--- src/rtl/vector_pos_stats_pkg.sv ---
// Shared types for the position statistics path.
// Position codes: 0..31 bit index, 32 none, above that illegal.
package vector_pos_pkg;

  localparam int POS_W     = 6;
  localparam int NONE_CODE = 32;

  typedef logic [POS_W-1:0] pos_t;

  typedef enum logic {
    SLOT_EMPTY,
    SLOT_FULL
  } slot_e;

  function automatic logic is_hit(pos_t p);
    return p < pos_t'(NONE_CODE);
  endfunction

  function automatic logic is_bad(pos_t p);
    return p > pos_t'(NONE_CODE);
  endfunction

endpackage

--- src/rtl/vector_pos_stats_if.sv ---
// Result slot handshake: one window summary per transfer.
// master drives data/valid, slave drives ready.
interface vector_pos_stats_if
  import vector_pos_pkg::*;
#(
  parameter int WINDOW = 16
);
  localparam int LW    = $clog2(WINDOW);
  localparam int CNT_W = LW + 1;
  localparam int SUM_W = POS_W + LW;

  logic             out_valid;
  logic             out_ready;
  pos_t             out_min;
  pos_t             out_max;
  logic [SUM_W-1:0] out_sum;
  logic [CNT_W-1:0] out_hits;
  pos_t             out_avg;

  modport master (
    output out_valid, out_min, out_max,
    output out_sum, out_hits, out_avg,
    input  out_ready
  );

  modport slave (
    input  out_valid, out_min, out_max,
    input  out_sum, out_hits, out_avg,
    output out_ready
  );
endinterface

--- src/rtl/vector_pos_stats_accum.sv ---
// Window accumulator: sample counter plus min/max/sum/hits.
// res_* already include the sample closing the window.
module pos_window_accum
  import vector_pos_pkg::*;
#(
  parameter int WINDOW = 16,
  localparam int LW    = $clog2(WINDOW),
  localparam int CNT_W = LW + 1,
  localparam int SUM_W = POS_W + LW
) (
  input  logic             clk,
  input  logic             rst,
  input  logic             clr,
  input  logic             in_valid,
  input  pos_t             pos_in,
  output logic             done,
  output pos_t             res_min,
  output pos_t             res_max,
  output logic [SUM_W-1:0] res_sum,
  output logic [CNT_W-1:0] res_hits
);

  logic [LW-1:0]    cnt;
  pos_t             mn;
  pos_t             mx;
  logic [SUM_W-1:0] sum;
  logic [CNT_W-1:0] hits;

  logic             take;
  logic             hit;
  pos_t             nx_min;
  pos_t             nx_max;
  logic [SUM_W-1:0] nx_sum;
  logic [CNT_W-1:0] nx_hits;

  assign take = in_valid && !clr;
  assign hit  = take && is_hit(pos_in);
  assign done = take && (cnt == LW'(WINDOW - 1));

  assign nx_min  = (hit && pos_in < mn) ? pos_in : mn;
  assign nx_max  = (hit && pos_in > mx) ? pos_in : mx;
  assign nx_sum  = sum + (hit ? SUM_W'(pos_in) : '0);
  assign nx_hits = hits + CNT_W'(hit);

  // An empty window reports NONE for max as well as min.
  assign res_min  = nx_min;
  assign res_max  = (nx_hits == '0) ? pos_t'(NONE_CODE) : nx_max;
  assign res_sum  = nx_sum;
  assign res_hits = nx_hits;

  always_ff @(posedge clk) begin
    if (rst || clr || done) begin
      cnt  <= '0;
      mn   <= pos_t'(NONE_CODE);
      mx   <= '0;
      sum  <= '0;
      hits <= '0;
    end else if (take) begin
      cnt  <= cnt + 1'b1;
      mn   <= nx_min;
      mx   <= nx_max;
      sum  <= nx_sum;
      hits <= nx_hits;
    end
  end

endmodule

--- src/rtl/vector_pos_stats.sv ---
// Windowed statistics over detector position codes.
// One-entry result slot with sticky overflow/illegal flags.
module vector_pos_stats
  import vector_pos_pkg::*;
#(
  parameter int WINDOW = 16,
  localparam int LW    = $clog2(WINDOW),
  localparam int CNT_W = LW + 1,
  localparam int SUM_W = POS_W + LW
) (
  input  logic                clk,
  input  logic                rst,
  input  logic                clr,
  input  logic                in_valid,
  input  pos_t                pos_in,
  vector_pos_stats_if.master  out,
  output logic                ovf,
  output logic                err
);

  logic             done;
  pos_t             r_min;
  pos_t             r_max;
  logic [SUM_W-1:0] r_sum;
  logic [CNT_W-1:0] r_hits;

  pos_window_accum #(.WINDOW(WINDOW)) u_accum (
    .clk      (clk),
    .rst      (rst),
    .clr      (clr),
    .in_valid (in_valid),
    .pos_in   (pos_in),
    .done     (done),
    .res_min  (r_min),
    .res_max  (r_max),
    .res_sum  (r_sum),
    .res_hits (r_hits)
  );

  slot_e            st;
  slot_e            st_nx;
  logic             load;
  logic             ovf_set;
  pos_t             d_min;
  pos_t             d_max;
  logic [SUM_W-1:0] d_sum;
  logic [CNT_W-1:0] d_hits;

  always_comb begin
    st_nx   = st;
    load    = 1'b0;
    ovf_set = 1'b0;
    unique case (st)
      SLOT_EMPTY: begin
        if (done) begin
          st_nx = SLOT_FULL;
          load  = 1'b1;
        end
      end
      SLOT_FULL: begin
        // Drain and refill in one edge keeps the stream bubble-free.
        if (out.out_ready) begin
          st_nx = done ? SLOT_FULL : SLOT_EMPTY;
          load  = done;
        end else if (done) begin
          ovf_set = 1'b1;
        end
      end
    endcase
  end

  always_ff @(posedge clk) begin
    if (rst) begin
      st     <= SLOT_EMPTY;
      d_min  <= '0;
      d_max  <= '0;
      d_sum  <= '0;
      d_hits <= '0;
    end else begin
      st <= st_nx;
      if (load) begin
        d_min  <= r_min;
        d_max  <= r_max;
        d_sum  <= r_sum;
        d_hits <= r_hits;
      end
    end
  end

  always_ff @(posedge clk) begin
    if (rst || clr) begin
      ovf <= 1'b0;
      err <= 1'b0;
    end else begin
      if (ovf_set)
        ovf <= 1'b1;
      if (in_valid && is_bad(pos_in))
        err <= 1'b1;
    end
  end

  assign out.out_valid = (st == SLOT_FULL);
  assign out.out_min   = d_min;
  assign out.out_max   = d_max;
  assign out.out_sum   = d_sum;
  assign out.out_hits  = d_hits;
  assign out.out_avg   = POS_W'(d_sum >> LW);

endmodule

--- src/flat_wrapper.sv ---
// flat-port wrapper written by rule: the top's interface ports become plain ports
module vector_pos_stats_flat import vector_pos_pkg::*;
#(
  parameter int WINDOW = 16,
  localparam int LW    = $clog2(WINDOW),
  localparam int CNT_W = LW + 1,
  localparam int SUM_W = POS_W + LW
)
  (clk, rst, clr, in_valid, pos_in, ovf, err, out_out_valid, out_out_min, out_out_max, out_out_sum, out_out_hits, out_out_avg, out_out_ready);
  vector_pos_stats_if #(.WINDOW(WINDOW)) out_i ();
  input  logic clk;
  input  logic rst;
  input  logic clr;
  input  logic in_valid;
  input  pos_t pos_in;
  output logic ovf;
  output logic err;
  output wire logic [$bits(out_i.out_valid)-1:0] out_out_valid;
  output wire logic [$bits(out_i.out_min)-1:0] out_out_min;
  output wire logic [$bits(out_i.out_max)-1:0] out_out_max;
  output wire logic [$bits(out_i.out_sum)-1:0] out_out_sum;
  output wire logic [$bits(out_i.out_hits)-1:0] out_out_hits;
  output wire logic [$bits(out_i.out_avg)-1:0] out_out_avg;
  input wire logic [$bits(out_i.out_ready)-1:0] out_out_ready;
  assign out_out_valid = out_i.out_valid;
  assign out_out_min = out_i.out_min;
  assign out_out_max = out_i.out_max;
  assign out_out_sum = out_i.out_sum;
  assign out_out_hits = out_i.out_hits;
  assign out_out_avg = out_i.out_avg;
  assign out_i.out_ready = out_out_ready;
  vector_pos_stats #(.WINDOW(WINDOW)) u_core (.clk(clk), .rst(rst), .clr(clr), .in_valid(in_valid), .pos_in(pos_in), .out(out_i), .ovf(ovf), .err(err));
endmodule
--- config.mk ---
export PLATFORM = asap7
export DESIGN_NAME = vector_pos_stats_flat
export DESIGN_NICKNAME = d
export VERILOG_FILES = /design/src/rtl/vector_pos_stats_pkg.sv /design/src/rtl/vector_pos_stats_if.sv /design/src/rtl/vector_pos_stats_accum.sv /design/src/rtl/vector_pos_stats.sv /design/src/flat_wrapper.sv
export SDC_FILE = /design/constraint.sdc
export NUM_CORES = 1
export LEC_CHECK = 0
export BUFFER_PORTS_ARGS = -buffer_cell BUFx2_ASAP7_75t_R
export CAP_MARGIN = 15
export CORE_MARGIN = 0.5
export CORE_UTILIZATION = 45
export CORNER = WC
export CTS_CLUSTER_DIAMETER = 40
export CTS_CLUSTER_SIZE = 40
export DETAILED_ROUTE_END_ITERATION = 10
export GPL_TIMING_DRIVEN = 0
export PLACE_DENSITY = 0.72
export RECOVER_POWER = 25
export SETUP_SLACK_MARGIN = 40.0
export SYNTH_ARGS = -nofsm -noshare
export SYNTH_HDL_FRONTEND = slang
export SYNTH_SLANG_ARGS = --single-unit
--- constraint.sdc ---
# times in ps, capacitances in fF
create_clock -name clk -period 860 [get_ports clk]
set_input_delay 43 -clock clk [delete_from_list [all_inputs] [get_ports clk]]
set_output_delay 43 -clock clk [all_outputs]
set_load 5 [all_outputs]
--- asap7_excerpts/config.mk ---
# Excerpt of asap7/config.mk
# A value set with ?= is a default, which the design's own settings replace.
export DONT_USE_CELLS          = *x1p*_ASAP7* *xp*_ASAP7*
export DONT_USE_CELLS          += SDF* ICG*
export IO_PLACER_H             ?= M4
export IO_PLACER_V             ?= M5
export PLACE_DENSITY ?= 0.60
export MIN_ROUTING_LAYER       ?= M2
export MIN_CLK_ROUTING_LAYER   ?= M4
export MAX_ROUTING_LAYER       ?= M7
--- asap7_excerpts/tech.lef ---
# Excerpt of asap7/lef/asap7_tech_1x_201209.lef
LAYER M1
  TYPE ROUTING ;
  DIRECTION VERTICAL ;
  PITCH 0.036 ;
  WIDTH 0.018 ;
END M1
LAYER M2
  TYPE ROUTING ;
  DIRECTION HORIZONTAL ;
  WIDTH 0.018 ;
  PITCH 0.045 0.036 ;
END M2
LAYER M3
  TYPE ROUTING ;
  DIRECTION VERTICAL ;
  PITCH 0.036 ;
  WIDTH 0.018 ;
END M3
LAYER M4
  TYPE ROUTING ;
  DIRECTION HORIZONTAL ;
  PITCH 0.048 ;
  WIDTH 0.024 ;
END M4
LAYER M5
  TYPE ROUTING ;
  DIRECTION VERTICAL ;
  PITCH 0.048 ;
  WIDTH 0.024 ;
END M5
LAYER M6
  TYPE ROUTING ;
  DIRECTION HORIZONTAL ;
  PITCH 0.064 ;
  WIDTH 0.032 ;
END M6
LAYER M7
  TYPE ROUTING ;
  DIRECTION VERTICAL ;
  PITCH 0.064 ;
  WIDTH 0.032 ;
  TYPE ROUTING ;
  DIRECTION VERTICAL ;
END M7
# Excerpt of asap7/lef/asap7sc7p5t_28_R_1x_220121a.lef
SITE asap7sc7p5t
  CLASS CORE ;
  SIZE 0.054 BY 0.270 ;
END asap7sc7p5t
--- asap7_excerpts/setRC.tcl ---
# Excerpt of asap7/setRC.tcl
# Resistance in kohm and capacitance in fF, per um of wire. Final timing uses extracted values instead.
set_layer_rc -layer M2 -resistance 4.62311E-02 -capacitance 1.84542E-01
set_layer_rc -layer M3 -resistance 3.63251E-02 -capacitance 1.53955E-01
set_layer_rc -layer M4 -resistance 2.03083E-02 -capacitance 1.89434E-01
set_layer_rc -layer M5 -resistance 1.93005E-02 -capacitance 1.71593E-01
set_layer_rc -layer M6 -resistance 1.18619E-02 -capacitance 1.76146E-01
set_layer_rc -layer M7 -resistance 1.25311E-02 -capacitance 1.47030E-01
set_wire_rc -signal -resistance 3.23151E-02 -capacitance 1.73323E-01
set_wire_rc -clock -resistance 5.13971E-02 -capacitance 1.44549E-01
--- asap7_excerpts/cells.lib ---
/* Parts of the Liberty data used for synthesis and timing (excerpt, values as in the source).
   Cells: for some kinds of gate, the type with the most total area after synthesis of run 1. Some
   cells of the worst setup path after synthesis of run 1 are included. Some of that path's arcs
   have their delay table, with only the index points near the path's slews and loads. Of an arc's
   conditions, only those that set its delay on the path are kept. Further tables are examples, with
   their first few index points only. All files have the units and conditions of the first. Other
   cells, attributes and tables are omitted. */
/* asap7/lib/NLDM/asap7sc7p5t_AO_RVT_SS_nldm_211120.lib.gz */
library (asap7sc7p5t_AO_RVT_SS_nldm_211120) {
  delay_model : table_lookup;
  capacitive_load_unit (1,ff);
  leakage_power_unit : "1pW";
  time_unit : "1ps";
  voltage_unit : "1V";
  input_threshold_pct_fall : 50;
  input_threshold_pct_rise : 50;
  nom_temperature : 100;
  nom_voltage : 0.63;
  output_threshold_pct_fall : 50;
  output_threshold_pct_rise : 50;
  slew_lower_threshold_pct_fall : 10;
  slew_lower_threshold_pct_rise : 10;
  slew_upper_threshold_pct_fall : 90;
  slew_upper_threshold_pct_rise : 90;
  operating_conditions (PVT_0P63V_100C) {
    process : 1;
    temperature : 100;
    voltage : 0.63;
  }
  lu_table_template (delay_template_7x7_x1) {
    variable_1 : input_net_transition;
    variable_2 : total_output_net_capacitance;
  }
  cell (AO21x1_ASAP7_75t_R) {
    area : 0.08748;
    leakage_power () {
      value : 1595.57;
    }
    pin (Y) {
      direction : output;
      function : "(A1 * A2) + (B)";
      max_capacitance : 46.08;
    }
    pin (A1) {
      direction : input;
      capacitance : 0.514506;
      rise_capacitance : 0.514506;
      fall_capacitance : 0.50706;
    }
    pin (A2) {
      direction : input;
      capacitance : 0.528252;
      rise_capacitance : 0.528014;
      fall_capacitance : 0.528252;
    }
    pin (B) {
      direction : input;
      capacitance : 0.529141;
      rise_capacitance : 0.525341;
      fall_capacitance : 0.529141;
    }
  }
  cell (AO32x1_ASAP7_75t_R) {
    area : 0.11664;
    pin (Y) {
      direction : output;
      function : "(A1 * A2 * A3) + (B1 * B2)";
      max_capacitance : 46.08;
      timing () {
        related_pin : "B2";
        timing_sense : positive_unate;
        timing_type : combinational;
        when : "(A1 * A2 * !A3 * B1)";
        cell_rise (delay_template_7x7_x1) {
          index_1 ("10, 20");
          index_2 ("0.72, 1.44, 2.88");
          values ( \
            "34.0335, 40.1448, 50.6136", \
            "36.5192, 42.6376, 53.1102" \
          );
        }
      }
    }
    pin (A1) {
      direction : input;
      capacitance : 0.466978;
      rise_capacitance : 0.464106;
      fall_capacitance : 0.466978;
    }
    pin (A2) {
      direction : input;
      capacitance : 0.382854;
      rise_capacitance : 0.382854;
      fall_capacitance : 0.380172;
    }
    pin (A3) {
      direction : input;
      capacitance : 0.431154;
      rise_capacitance : 0.431154;
      fall_capacitance : 0.427334;
    }
    pin (B1) {
      direction : input;
      capacitance : 0.415392;
      rise_capacitance : 0.415392;
      fall_capacitance : 0.415157;
    }
    pin (B2) {
      direction : input;
      capacitance : 0.373094;
      rise_capacitance : 0.373094;
      fall_capacitance : 0.368904;
    }
  }
}
/* asap7/lib/NLDM/asap7sc7p5t_OA_RVT_SS_nldm_211120.lib.gz */
library (asap7sc7p5t_OA_RVT_SS_nldm_211120) {
  lu_table_template (delay_template_7x7_x1) {
    variable_1 : input_net_transition;
    variable_2 : total_output_net_capacitance;
  }
  cell (OA21x2_ASAP7_75t_R) {
    area : 0.10206;
    pin (Y) {
      direction : output;
      function : "(A1 * B) + (A2 * B)";
      max_capacitance : 92.16;
      timing () {
        related_pin : "A2";
        timing_sense : positive_unate;
        timing_type : combinational;
        cell_fall (delay_template_7x7_x1) {
          index_1 ("10, 20");
          index_2 ("1.44, 2.88");
          values ( \
            "37.5115, 42.8057", \
            "40.2472, 45.5464" \
          );
        }
      }
    }
    pin (A1) {
      direction : input;
      capacitance : 0.513005;
      rise_capacitance : 0.508331;
      fall_capacitance : 0.513005;
    }
    pin (A2) {
      direction : input;
      capacitance : 0.542924;
      rise_capacitance : 0.542924;
      fall_capacitance : 0.542145;
    }
    pin (B) {
      direction : input;
      capacitance : 0.531608;
      rise_capacitance : 0.531608;
      fall_capacitance : 0.525547;
    }
  }
}
/* asap7/lib/NLDM/asap7sc7p5t_SEQ_RVT_SS_nldm_220123.lib */
library (asap7sc7p5t_SEQ_RVT_SS_nldm_220123) {
  power_lut_template (passive_power_template_7x1) {
    variable_1 : input_transition_time;
  }
  cell (DFFHQNx1_ASAP7_75t_R) {
    area : 0.2916;
    leakage_power () {
      value : 3148.24;
    }
    pin (QN) {
      direction : output;
      function : "IQN";
      max_capacitance : 46.08;
    }
    pin (CLK) {
      direction : input;
      capacitance : 0.446638;
      rise_capacitance : 0.446567;
      fall_capacitance : 0.446638;
      internal_power () {
        when : "(!D * !QN)";
        fall_power (passive_power_template_7x1) {
          index_1 ("5, 10, 20");
          values ( \
            "0.451302, 0.449199, 0.445102" \
          );
        }
      }
    }
    pin (D) {
      direction : input;
      capacitance : 0.524726;
      rise_capacitance : 0.524726;
      fall_capacitance : 0.518657;
    }
    ff (IQN,IQNN) {
      clocked_on : "CLK";
      next_state : "!D";
    }
  }
}
/* asap7/lib/NLDM/asap7sc7p5t_SIMPLE_RVT_SS_nldm_211120.lib.gz */
library (asap7sc7p5t_SIMPLE_RVT_SS_nldm_211120) {
  lu_table_template (delay_template_7x7_x1) {
    variable_1 : input_net_transition;
    variable_2 : total_output_net_capacitance;
  }
  cell (AND2x2_ASAP7_75t_R) {
    area : 0.08748;
    leakage_power () {
      value : 2258.46;
    }
    pin (Y) {
      direction : output;
      function : "(A * B)";
      max_capacitance : 92.16;
      timing () {
        related_pin : "A";
        timing_sense : positive_unate;
        timing_type : combinational;
        cell_rise (delay_template_7x7_x1) {
          index_1 ("40, 80, 160");
          index_2 ("1.44, 2.88, 5.76");
          values ( \
            "37.2507, 42.8406, 52.8431", \
            "44.7784, 50.621, 60.8046", \
            "55.4536, 61.563, 71.9783" \
          );
        }
      }
    }
    pin (A) {
      direction : input;
      capacitance : 0.447496;
      rise_capacitance : 0.447496;
      fall_capacitance : 0.437154;
    }
    pin (B) {
      direction : input;
      capacitance : 0.490388;
      rise_capacitance : 0.489888;
      fall_capacitance : 0.490388;
    }
  }
  cell (NAND3x1_ASAP7_75t_R) {
    area : 0.16038;
    pin (Y) {
      direction : output;
      function : "(!A) + (!B) + (!C)";
      max_capacitance : 46.08;
      timing () {
        related_pin : "A";
        timing_sense : negative_unate;
        timing_type : combinational;
        cell_rise (delay_template_7x7_x1) {
          index_1 ("20, 40, 80");
          index_2 ("2.88, 5.76");
          values ( \
            "33.9947, 52.8632", \
            "41.0953, 60.2667", \
            "54.8731, 74.7559" \
          );
        }
      }
    }
    pin (A) {
      direction : input;
      capacitance : 1.2053;
      rise_capacitance : 1.2042;
      fall_capacitance : 1.2053;
    }
    pin (B) {
      direction : input;
      capacitance : 1.17111;
      rise_capacitance : 1.17111;
      fall_capacitance : 1.12726;
    }
    pin (C) {
      direction : input;
      capacitance : 1.11928;
      rise_capacitance : 1.11928;
      fall_capacitance : 1.06684;
    }
  }
}
* Word-level counts from Yosys, hierarchy flattened
Index checks and enable logic that the tools add are counted.
Storage, ports and cells: word-level logic and storage cells 42, bits of input ports 11, flip-flop bits (word level) 61, output and inout port bits 36
Cells by class: muxes and demuxes 11, equality and inequality tests 1, $add $sub $neg 3, $lt $le $gt $ge 4, bitwise operators 1, reduce and logical (&&, ||, !) cells 10
Operators by type and width (count):
- 2-to-1 mux 6 bit | 4
- adder 10 x 6 -> 10 bit | 1
- greater-than comparator 6 bit | 1
- greater-than comparator 6 bit (second input constant) | 1
- logical AND 1 bit | 6
- less-than comparator 6 bit | 1
- less-than comparator 6 bit (second input constant) | 1
- adder 5 x 1 -> 5 bit | 1
- zero test 5 bit | 1
- 2-to-1 mux 1 bit | 5
- adder 4 x 1 -> 4 bit (second input constant) | 1
- equality test 4 bit (second input constant) | 1
- case mux 1 bit (2 select lines) | 2
- logical OR 1 bit | 2
- zero test 1 bit | 1
- inverter 1 bit | 1

* Longest topological paths before layout
Gate-level depths: netlist of run 1.
depth after elaboration 6, gate-level depth with buffers 9, mapped depth without buffers 8

* By module
From an unflattened synthesis of run 1, not the netlist that was laid out.
Second synthesis, totals: cell total of the unflattened synthesis 378, area total of the unflattened synthesis 48.070 sq um
By module, submodules not included:
- pos_window_accum | area an instance 26.827 sq um, cells an instance 212, instances 1, seq. area each 8.748 sq um
- vector_pos_stats | area an instance 21.243 sq um, cells an instance 166, instances 1, seq. area each 8.748 sq um

* Least setup slack after synthesis of run 1
No wires, ideal clock.
path type flip-flop to flip-flop, start register u_core.u_accum.sum[4], end register u_core.d_sum[7], in the netlist u_core.out.out_sum[7], library setup time 27.6 ps, required time 832.4 ps, arrival time 430.2 ps, path slack 402.2 ps, path buffers 1, period minus slack after synthesis 457.8 ps, cell stages (with the launch flop) 9, cells stage by stage DFFHQNx1 -> INVx1 -> OA211x2 -> OA21x2 -> OR5x1 -> NAND3x1 -> AND2x2 -> AO32x1 -> BUFx2
On the way: cells in the longest elaborated chain, start to end 1
Ends and longest elaborated chain:
- start, declared | line vector_pos_stats_accum.sv:26 | logic [SUM_W-1:0] sum;
- start signal, assigned | line vector_pos_stats_accum.sv:62 | sum <= nx_sum;
- adder 10 x 6 -> 10 bit | line vector_pos_stats_accum.sv:42 | assign nx_sum = sum + (hit ? SUM_W'(pos_in) : '0);
- end signal, assigned | line vector_pos_stats.sv:84 | d_sum <= r_sum;
- end, declared | line vector_pos_stats.sv:46 | logic [SUM_W-1:0] d_sum;
Every way passes these cells. A chain may end at the register's enable or synchronous reset.

* Worst setup path in the final report of run 1
Same ends and word-level chain as after synthesis.

* The excerpt's cells in the synthesized netlist of run 1
Cells by type:
- DFFHQNx1 | count 60, area 17.496 sq um
- AO21x1 | count 29, area 2.537 sq um
- AND2x2 | count 25, area 2.187 sq um
- OA21x2 | count 9, area 0.919 sq um
- AO32x1 | count 5, area 0.583 sq um
- NAND3x1 | count 1, area 0.160 sq um
- other types (30) | count 225, area 20.543 sq um
- total | count 354, area 44.425 sq um

* Worst setup path after synthesis of run 1, arc by arc
No wires, ideal clock.
Start of the path: path type flip-flop to flip-flop, launch clock arrival 0.0 ps
Arcs:
- DFFHQNx1 | timing arc CLK to QN, edge in and out rise to rise, slew at the input 0.0 ps, output load 2.66 fF, cell delay 85.3 ps
- INVx1 | timing arc A to Y, edge in and out rise to fall, slew at the input 55.9 ps, output load 3.52 fF, cell delay 40.1 ps
- OA211x2 | timing arc A1 to Y, edge in and out fall to fall, slew at the input 46.1 ps, output load 0.54 fF, cell delay 54.5 ps
- OA21x2 | timing arc A2 to Y, edge in and out fall to fall, slew at the input 19.9 ps, output load 1.01 fF, cell delay 38.6 ps
- OR5x1 | timing arc A to Y, edge in and out fall to fall, slew at the input 15.7 ps, output load 1.64 fF, cell delay 68.8 ps
- NAND3x1 | timing arc A to Y, edge in and out fall to rise, slew at the input 36.3 ps, output load 3.64 fF, cell delay 44.8 ps
- AND2x2 | timing arc A to Y, edge in and out rise to rise, slew at the input 70.9 ps, output load 0.37 fF, cell delay 38.8 ps
- AO32x1 | timing arc B2 to Y, edge in and out rise to rise, slew at the input 12.8 ps, output load 0.51 fF, cell delay 32.9 ps
- BUFx2 | timing arc A to Y, edge in and out rise to rise, slew at the input 19.4 ps, output load 0.52 fF, cell delay 26.3 ps
At the end point: arrival time 430.2 ps, required time 832.4 ps, path slack 402.2 ps

==> results of run 1 <==
critical path: stages, from the launching register on:
cell and delay, ps:
DFFHQNx1 110, INVx1 49, OA211x2 58, OA21x2 40
OR5x1 74, NAND3x1 52, AND2x2 41, AO32x1 34
BUFx2 27
power by group:
part / switching, mW / internal (mW) / total (mW)
Combinational: 0.00550 / 0.00414 / 0.0102
Clock: 0.0240 / 0.0173 / 0.0413
Sequential: 0.000479 / 0.0652 / 0.0659
Total: 0.0299 / 0.0867 / 0.117
flip-flops by register name, summed over array words and instances (netlist names):
signal	count
u_core.out.out_min	6
u_core.ovf	1
u_core.u_accum.cnt	4
u_core.err	1
u_core.out.out_hits	5
u_core.u_accum.mx	5
u_core.u_accum.hits	5
u_core.out.out_valid	1
u_core.u_accum.sum	10
u_core.u_accum.mn	6
u_core.out.out_sum	10
u_core.out.out_max	6
through the flow:
stage                     std cells  hold WS [ps]  area [um2]  total power [mW]
after floorplan                 354          70.9        44.4            0.0768
after global placement          468          90.9        49.6            0.0786
after detailed placement        468          91.1        49.6            0.0787
after CTS                       485          1.02        51.0             0.118
after global routing            487          1.53        51.2             0.121
final                           487          6.25        51.2             0.117
per-layer routing:
metal  GRT usage [%]  vias to the layer above
M5              3.45                        0
M2              18.3                     1603
M7                 0                        -
M1                 -                     1278
M4              2.83                       36
M3              15.3                      135
M6                 0                        0
cells by family (layout without fill, tap and decap cells):
| logic type | count (synthesis) | after routing | synth area share, % |
|---|---|---|---|
| AND/OR/NAND/NOR | 111 | 111 | 23.1 |
| adder cells (fa/ha/maj) | 1 | 1 | 0.459 |
| AO/OA/AOI/OAI | 84 | 84 | 20.7 |
| flip-flops | 60 | 60 | 39.4 |
| buffers and inverters | 84 | 145 | 11.3 |
| XOR/XNOR | 14 | 14 | 5.05 |
synth_stat cells (6+ instances only):
cell type and count:
NAND2x1 14, OA21x2 9, OR2x2 8, BUFx2 29, INVx1 45, OR3x1 10, AND5x1 6, AOI21x1 11
OA211x2 15, AND3x1 12, DFFHQNx1 60, XNOR2x2 9, AND2x2 25, BUFx3 8, AO21x1 29, NOR2x1 24
cell usage in the layout (no fill, tap or decap), types with 2 or more instances in the layout:
cell type	netlist	layout
OR3x1	10	10
NOR2x1	24	24
AO21x1	29	29
AND4x1	3	3
AND3x1	12	12
OR4x1	3	3
BUFx2	29	84
BUFx4f	0	2
AND2x2	25	25
XNOR2x2	9	9
AO32x1	5	5
INVx3	1	4
OR2x2	8	8
AOI21x1	11	11
AND5x1	6	6
BUFx3	8	8
XOR2x2	5	5
OAI21x1	5	5
NAND2x1	14	14
INVx1	45	45
AO22x1	2	2
AO221x1	4	4
OA211x2	15	15
OA21x2	9	9
DFFHQNx1	60	60
worst paths after layout:
kind                              start               endpoint  slack [ps]  depth (start not counted)
setup / recovery  u_core.u_accum.sum[4]  u_core.out.out_sum[7]         354                          8
hold / removal                 in_valid  u_core.u_accum.sum[4]           6                          3
setup reg to reg  u_core.u_accum.sum[4]  u_core.out.out_sum[7]         354                          8
hold reg to reg   u_core.out.out_sum[8]  u_core.out.out_sum[8]          91                          2
layout make-up:
cell class | count | area (um2) | share of cell area, %
Timing Repair Buffer | 45 | 3.28 | 6.41
Clock buffer | 13 | 1.17 | 2.28
Multi-Input combinational cell | 210 | 21.9 | 42.8
Buffer | 38 | 2.96 | 5.78
Tap cell | 72 | 2.10 | 4.10
Clock inverter | 3 | 0.219 | 0.427
Inverter | 46 | 2.04 | 3.99
Sequential cell | 60 | 17.5 | 34.2
repair_timing:
item	4_1_cts	5_1_grt
setup buffers	0	0
setup endpoints to repair	0	0
hold buffers	1	2
endpoints found under the hold margin	1	3
==> reports/results.txt, run 1 <==
largest cells by area after synthesis = DFFHQNx1, AO21x1, AND2x2
wire length on M4 = 53 um
syn_nets = 366
Worst setup EP type = register
Area Overhead vs Synth = 15.2%
Via density = 6.27
Setup TNS = 0 ps
Final min period = 506 ps
slew at the pin with the worst max-slew slack = 178 ps
die width = 10.9 um
Clock Skews = 8.94 ps
Routed Antenna Nets = 0
vias in the first global route = 2808
Hold WC Path Type = input port to register
Final Cycle Share = 58.8%
clk buf depth = 2
Async SR Flop Fraction = 0%
CTS Sinks = 60
pre-CTS setup slack = 337 ps
Vias = 3052
Static Leak = 730 nW
Clk Latency, worst-skew pair = 96 ps
Core ar. = 96.1 um2
final worst-path setup slack = 354 ps
initial core utilization = 46.3%
post_cts resized = 0
Max IR drop VDD = 0.000796 V
Rel. slew slack = 44.4%
die height = 10.9 um
Final Util = 53.3%
status = finished clean
startpoint types = register
1st-pass router iterations = 3
post-DP HPWL = 576 um
top fanout value on the critical path = 6
io pins = 47
Syn. warnings = 1
htree depth = 3
M3 Wirelength = 365 um
clock-pin transition on the worst setup and hold timing paths = 48 ps
CP required = 935 ps
CTS Root Cell = BUFx2
Top Metal Used = M5
die area = 120 um2
CP Class = register to register
Final nets = 422
highest clock rate = 1.98 GHz
register bit count reported by yosys = 60
Pins Over Slew Limit = 0
Synth Flop Type = DFFHQNx1
port buffer count = 42
global-route wire length before repair = 1230 um
Setup violations, final = 0
final hold violations = 0
RSZ-0062 raised after global routing = false
CTS buffer count = 9
WL/cell = 1.58 um
total gr overflow = 0
# fillers = 550
Pwr Density = 2290 nW/um2
Synth top area share = 39.4%
MaxCap Viol Count = 0
Avg Inst Size Synth = 0.125 um2
TritonCTS clock tree = built
antenna diode count = 0
GRT Util Overall = 8.12%
Mapped Area = 44.4 um2
share of cells above drive strength 1 = 42.7%
drt total wl = 771 um
DRT M2 WL = 325 um
DRC viols = 0
sequential share of the synthesized area = 39.4%
largest net degree at the start of global routing = 11
Unique masters post-synth = 36
Final Wtd Congestion = 0.546
CP arrival = 581 ps
row cnt = 36
post-synthesis cell count = 354
largest area contributor in the netlist = DFFHQNx1
initial DRC count = 65
Note: power is estimated with default switching activity, not from simulation.
==> run 2, diff against run 1 <==
PLACE_DENSITY = 0.75   (was 0.72)
clock period = 440 ps   (was 860 ps; I/O delays follow)
==> run 2 against run 1 <==
Against the previous run: the run now ends with setup timing unresolved; clock power rose to 2.5 times the previous value; core utilization rose by 4.4 points; sequential power rose by 94%; clock skew fell by 1.0 ps; first-iteration DRC count rose by 29%; die area did not move; setup slack got worse by 380 ps; largest cell class unchanged.
==> reports/results.txt, run 2 (same netlist as run 1, synthesis figures left out) <==
antenna diode count = 0 (unchanged)
RSZ-0062 raised after global routing = true (was false)
status = finished, violations left (was finished clean)
Comb power frac = 8.6% (was 8.7%)
CTS Sinks = 60 (unchanged)
die width = 10.9 um (unchanged)
die height = 10.9 um (unchanged)
failing checks = setup timing
GRT Util Overall = 8.54% (was 8.12%)
Static Leak = 851 nW (was 730 nW)
Setup violations, final = 7 (was 0)
vias in the first global route = 3033 (was 2808)
top fanout value on the critical path = 6 (unchanged)
highest clock rate = 2.16 GHz (was 1.98 GHz)
MaxCap Viol Count = 0 (unchanged)
CP arrival = 538 ps (was 581 ps)
wire length on M4 = 65 um (was 53 um)
most common cell after layout, fill and taps aside = BUFx2 (unchanged)
final worst-path setup slack = -22.9 ps (was 354 ps)
die area = 120 um2 (unchanged)
Pins Over Slew Limit = 0 (unchanged)
Pwr Density = 4600 nW/um2 (was 2290 nW/um2)
Hold WC Path Type = input port to register (unchanged)
M3 Wirelength = 397 um (was 365 um)
slew at the pin with the worst max-slew slack = 114 ps (was 178 ps)
drt total wl = 828 um (was 771 um)
Final min period = 463 ps (was 506 ps)
Final Cycle Share = 105% (was 58.8%)
Vias = 3282 (was 3052)
switching power = 0.0591 mW (was 0.0299 mW)
TritonCTS clock tree = built (unchanged)
DP Area = 50.0 um2 (was 49.6 um2)
Rel. slew slack = 64.2% (was 44.4%)
CTS buffer count = 9 (unchanged)
Reg power frac = 50.5% (was 56.1%)
Routed Antenna Nets = 0 (unchanged)
Via density = 6.31 (was 6.27)
DRT M2 WL = 338 um (was 325 um)
startpoint types = register (unchanged)
initial core utilization = 46.3% (unchanged)
dpl cells = 468 (unchanged)
Final Wtd Congestion = 0.570 (was 0.546)
port buffer count = 42 (unchanged)
CP max stage delay = 99 ps (was 110 ps)
Setup TNS = -93.9 ps (was 0 ps)
1st-pass router iterations = 4 (was 3)
Clock Skews = 7.93 ps (was 8.94 ps)
cells along the critical path = OA211x2, AO221x1, AND5x1, OR4x2, NOR2x1, AO21x1, AO32x1, BUFx3 (was INVx1, OA211x2, OA21x2, OR5x1, NAND3x1, AND2x2, AO32x1, BUFx2)
pre-CTS setup slack = -55.2 ps (was 337 ps)
Max IR drop VDD = 0.00189 V (was 0.000796 V)
internal power = 0.195 mW (was 0.0867 mW)
Finished Cell Area = 55.4 um2 (was 51.2 um2)
htree depth = 3 (unchanged)
largest net degree at the start of global routing = 11 (unchanged)
Clk pwr share = 40.9% (was 35.2%)
final cell count without fillers = 520 (was 487)
Area Overhead vs Synth = 24.7% (was 15.2%)
initial DRC count = 84 (was 65)
CP Class = register to register (unchanged)
commonest non-fill, non-tap cells in the layout = BUFx2, DFFHQNx1, INVx1 (unchanged)
CTS Root Cell = BUFx2 (unchanged)
clock-pin transition on the worst setup and hold timing paths = 49 ps (was 48 ps)
Final Util = 57.7% (was 53.3%)
WL/cell = 1.59 um (was 1.58 um)
Worst setup EP type = register (unchanged)
Clk Latency, worst-skew pair = 94 ps (was 96 ps)
Core ar. = 96.1 um2 (unchanged)
clk buf depth = 2 (unchanged)
share of cells above drive strength 1 = 48.4% (was 42.7%)
total gr overflow = 0 (unchanged)
global-route wire length before repair = 1330 um (was 1230 um)
io pins = 47 (unchanged)
Crit-path slowest cell = DFFHQNx1 (unchanged)
row cnt = 36 (unchanged)
CP required = 515 ps (was 935 ps)
switching share of power = 23.2% (was 25.5%)
Final nets = 455 (was 422)
DRC viols = 0 (unchanged)
post-DP HPWL = 579 um (was 576 um)
final hold violations = 0 (unchanged)
[run 2: cell types whose count changed in the layout (fill, tap and decap cells not counted), moves of 2 or more]
cell	before	now
BUFx3	8	23
BUFx2	84	93
BUFx6f	1	10
INVx1	45	42
INVx2	0	2
INVx3	4	2
[run 2: per-stage QoR]
step,power [mW],hold slack [ps]
floorplan,0.150,48.8
global placement,0.153,89.5
detailed placement,0.154,90.1
CTS,0.254,1.92
global route,0.261,-0.790
finish,0.255,4.65
[run 2: final cells by class]
type / instances / area [um2]
clock buffer: 15 / 1.81
inverter: 46 / 2.17
buffer: 38 / 3.46
sequential: 60 / 17.5
tap: 72 / 2.10
multi-input combinational: 210 / 22.2
clock inverter: 1 / 0.0729
timing repair buffer: 78 / 6.07
fill: 499 / 40.7
[run 2: timing repair]
item | 4_1_cts | 5_1_grt
setup endpoints to repair | 43 | 40
setup buffers | 14 | 13
pin swaps | 12 | 23
gates cloned | 0 | 2
hold buffers | 7 | 0
gates resized for setup | 12 | 16
endpoints found under the hold margin | 8 | 0
[run 2: final timing paths]
path / startpoint / endpoint / slack, ps / cells past startpoint
hold / removal: out_out_ready / u_core.out.out_valid / 5 / 4
setup reg to reg: u_core.u_accum.mx[1] / u_core.out.out_max[2] / -23 / 8
setup / recovery: u_core.u_accum.mx[1] / u_core.out.out_max[2] / -23 / 8
hold reg to reg: u_core.u_accum.mn[5] / u_core.u_accum.mn[5] / 92 / 1
[run 2: critical path: cells and delay by family, from the launching register on]
kind | cells | cell delay (ps)
AND/OR/NAND/NOR | 3 | 147
AO/OA/AOI/OAI | 4 | 172
buffers and inverters | 1 | 25
flip-flops | 1 | 99
[run 2: metal layers]
layer,share of wire [%],track usage [%],up-vias
M7,0,0,-
M6,0,0,0
M5,3.3,2.90,0
M4,7.9,3.00,38
M3,48,16.6,167
M2,41,19.3,1733
M1,-,-,1344
[run 2: power groups by stage]
stage               logic, mW  registers, mW  clock network (mW)
finish                 0.0220          0.128               0.104
global route           0.0230          0.128               0.109
CTS                    0.0211          0.128               0.105
detailed placement     0.0194          0.134                   0
global placement       0.0192          0.134                   0
floorplan              0.0157          0.134                   0
==> run 3, diff against run 2 <==
CORE_MARGIN = 2   (was 0.5)
RECOVER_POWER = 50   (was 25)
==> run 3 against run 2 <==
Against the previous run: the run still ends with setup timing unresolved; hold slack better by 2.7 ps; via count is 0.21% higher; global-route usage is 2.8 points lower; non-clock buffer count is 1 higher; critical path depth stayed put; register-to-register slack better by 9.5 ps; combinational power hardly changed; clock skew is 1.6 ps higher; power is 0.24% lower.
==> reports/results.txt, run 3 (same netlist as run 1, synthesis figures left out) <==
status = finished, violations left (unchanged)
failing checks = setup timing (unchanged)
dpl cells = 468 (unchanged)
Clk Latency, worst-skew pair = 96 ps (was 94 ps)
total gr overflow = 0 (unchanged)
Final nets = 456 (was 455)
instance count on the critical path = 8 (unchanged)
share of cells above drive strength 1 = 48.6% (was 48.4%)
Max IR drop VDD = 0.00194 V (was 0.00189 V)
RSZ-0062 raised after global routing = true (unchanged)
Final Cycle Share = 103% (was 105%)
Crit-path slowest cell = OR4x2 (was DFFHQNx1)
Hold WC Path Type = input port to register (unchanged)
buffer and inverter count on the worst path = 1 (unchanged)
Area Overhead vs Synth = 24.9% (was 24.7%)
antenna diode count = 0 (unchanged)
Worst setup EP type = register (unchanged)
Static Leak = 846 nW (was 851 nW)
slew at the pin with the worst max-slew slack = 173 ps (was 114 ps)
Vias = 3289 (was 3282)
Routed Antenna Nets = 0 (unchanged)
Final Util = 57.8% (was 57.7%)
die height = 13.9 um (was 10.9 um)
DRC viols = 0 (unchanged)
family with the most delay on the worst path = compound AO/OA/AOI/OAI gates (unchanged)
CTS Sinks = 60 (unchanged)
Pins Over Slew Limit = 0 (unchanged)
TritonCTS clock tree = built (unchanged)
CP Class = register to register (unchanged)
1st-pass router iterations = 4 (unchanged)
Clock Skews = 9.52 ps (was 7.93 ps)
drt total wl = 907 um (was 828 um)
startpoint types = register (unchanged)
MaxCap Viol Count = 0 (unchanged)
commonest non-fill, non-tap cells in the layout = BUFx2, DFFHQNx1, INVx1 (unchanged)
WL/cell = 1.74 um (was 1.59 um)
CP max stage delay = 86 ps (was 99 ps)
final worst-path setup slack = -13.4 ps (was -22.9 ps)
initial core utilization = 46.3% (unchanged)
post-DP HPWL = 653 um (was 579 um)
Setup violations, final = 3 (was 7)
wire length on M4 = 78 um (was 65 um)
most common cell after layout, fill and taps aside = BUFx2 (unchanged)
Pwr Density = 4580 nW/um2 (was 4600 nW/um2)
cells along the critical path = OA211x2, AO221x1, AND5x1, OR4x2, NOR2x1, AO21x1, AO32x1, BUFx3 (unchanged)
global-route wire length before repair = 1460 um (was 1330 um)
die width = 13.9 um (was 10.9 um)
M3 Wirelength = 429 um (was 397 um)
clock-pin transition on the worst setup and hold timing paths = 46 ps (was 49 ps)
clk buf depth = 2 (unchanged)
Final Wtd Congestion = 0.554 (was 0.570)
CTS buffer count = 9 (unchanged)
Final min period = 453 ps (was 463 ps)
Rel. slew slack = 46.0% (was 64.2%)
top fanout value on the critical path = 6 (unchanged)
Via density = 6.31 (about the same)
CP arrival = 528 ps (was 538 ps)
CP required = 514 ps (was 515 ps)
final cell count without fillers = 521 (was 520)
Core ar. = 96.1 um2 (unchanged)
htree depth = 3 (unchanged)
largest net degree at the start of global routing = 11 (unchanged)
initial DRC count = 33 (was 84)
row cnt = 36 (unchanged)
GRT Util Overall = 5.73% (was 8.54%)
CTS Root Cell = BUFx2 (unchanged)
port buffer count = 42 (unchanged)
worst hold path stage count = 3 (was 4)
final hold violations = 0 (unchanged)
# fillers = 545 (was 499)
vias in the first global route = 3063 (was 3033)
io pins = 47 (unchanged)
die area = 194 um2 (was 120 um2)
reg2reg path depth = 8 (unchanged)
DRT M2 WL = 362 um (was 338 um)
highest clock rate = 2.21 GHz (was 2.16 GHz)
run 3: cell types whose count changed in the layout (fill, tap and decap cells not counted), sizes merged:
cell / delta
BUF: +1
run 3: worst paths after layout:
kind	startpoint	endpoint	slack (ps)
hold / removal	pos_in[2]	u_core.u_accum.mx[2]	7
hold reg to reg	u_core.u_accum.mx[4]	u_core.u_accum.mx[4]	92
setup reg to reg	u_core.u_accum.mx[0]	u_core.out.out_max[2]	-13
setup / recovery	u_core.u_accum.mx[0]	u_core.out.out_max[2]	-13
run 3: per-stage QoR:
stage | area [um2] | setup TNS, ps | hold slack [ps] | setup slack, ps | total power, mW
after CTS | 54.2 | -25.5 | 5.32 | -9.32 | 0.254
after global placement | 50.0 | -323 | 88.8 | -51.0 | 0.153
after global routing | 55.5 | -132 | 0.972 | -28.6 | 0.261
after floorplan | 44.8 | -12.7 | 48.8 | -12.7 | 0.150
after detailed placement | 50.0 | -381 | 88.2 | -52.4 | 0.153
final | 55.5 | -34.4 | 7.34 | -13.4 | 0.254
run 3: where the power goes:
part / total [mW] / switching [mW] / leakage (nW) / internal (mW)
registers: 0.128 / 0.000786 / 152 / 0.128
clock network: 0.104 / 0.0463 / 32.6 / 0.0575
logic: 0.0218 / 0.0116 / 662 / 0.00956
run 3: area by class of cell:
cell class / count / area [um2] / share of cell area [%]
Multi-Input combinational cell: 210 / 22.3 / 40.3
Sequential cell: 60 / 17.5 / 31.5
Timing Repair Buffer: 79 / 6.07 / 10.9
Buffer: 38 / 3.44 / 6.20
Inverter: 46 / 2.17 / 3.91
Tap cell: 72 / 2.10 / 3.78
Clock buffer: 15 / 1.81 / 3.26
Clock inverter: 1 / 0.0729 / 0.131
run 3: timing repair:
action                                  CTS  global route
endpoints found under the setup margin   40            33
gates resized for setup                   9            15
setup buffers                            15            11
pin swaps                                15            19
hold buffers                              9             0
endpoints found under the hold margin    11             0
cloned                                    0             2
run 3: worst register-to-register path, stage by stage, from the launching register on:
cell and delay, ps:
DFFHQNx1 86, OA211x2 60, AO221x1 52, AND5x1 39, OR4x2 86, NOR2x1 21
AO21x1 29, AO32x1 37, BUFx3 25
run 3: routing by layer:
metal / up-vias / GRT usage (%) / share of wire, %
M3: 153 / 11.2 / 47
M1: 1346 / - / -
M2: 1747 / 12.4 / 40
M7: - / 0 / 0
M5: 0 / 2.27 / 4.2
M6: 0 / 0 / 0
M4: 43 / 1.99 / 8.6
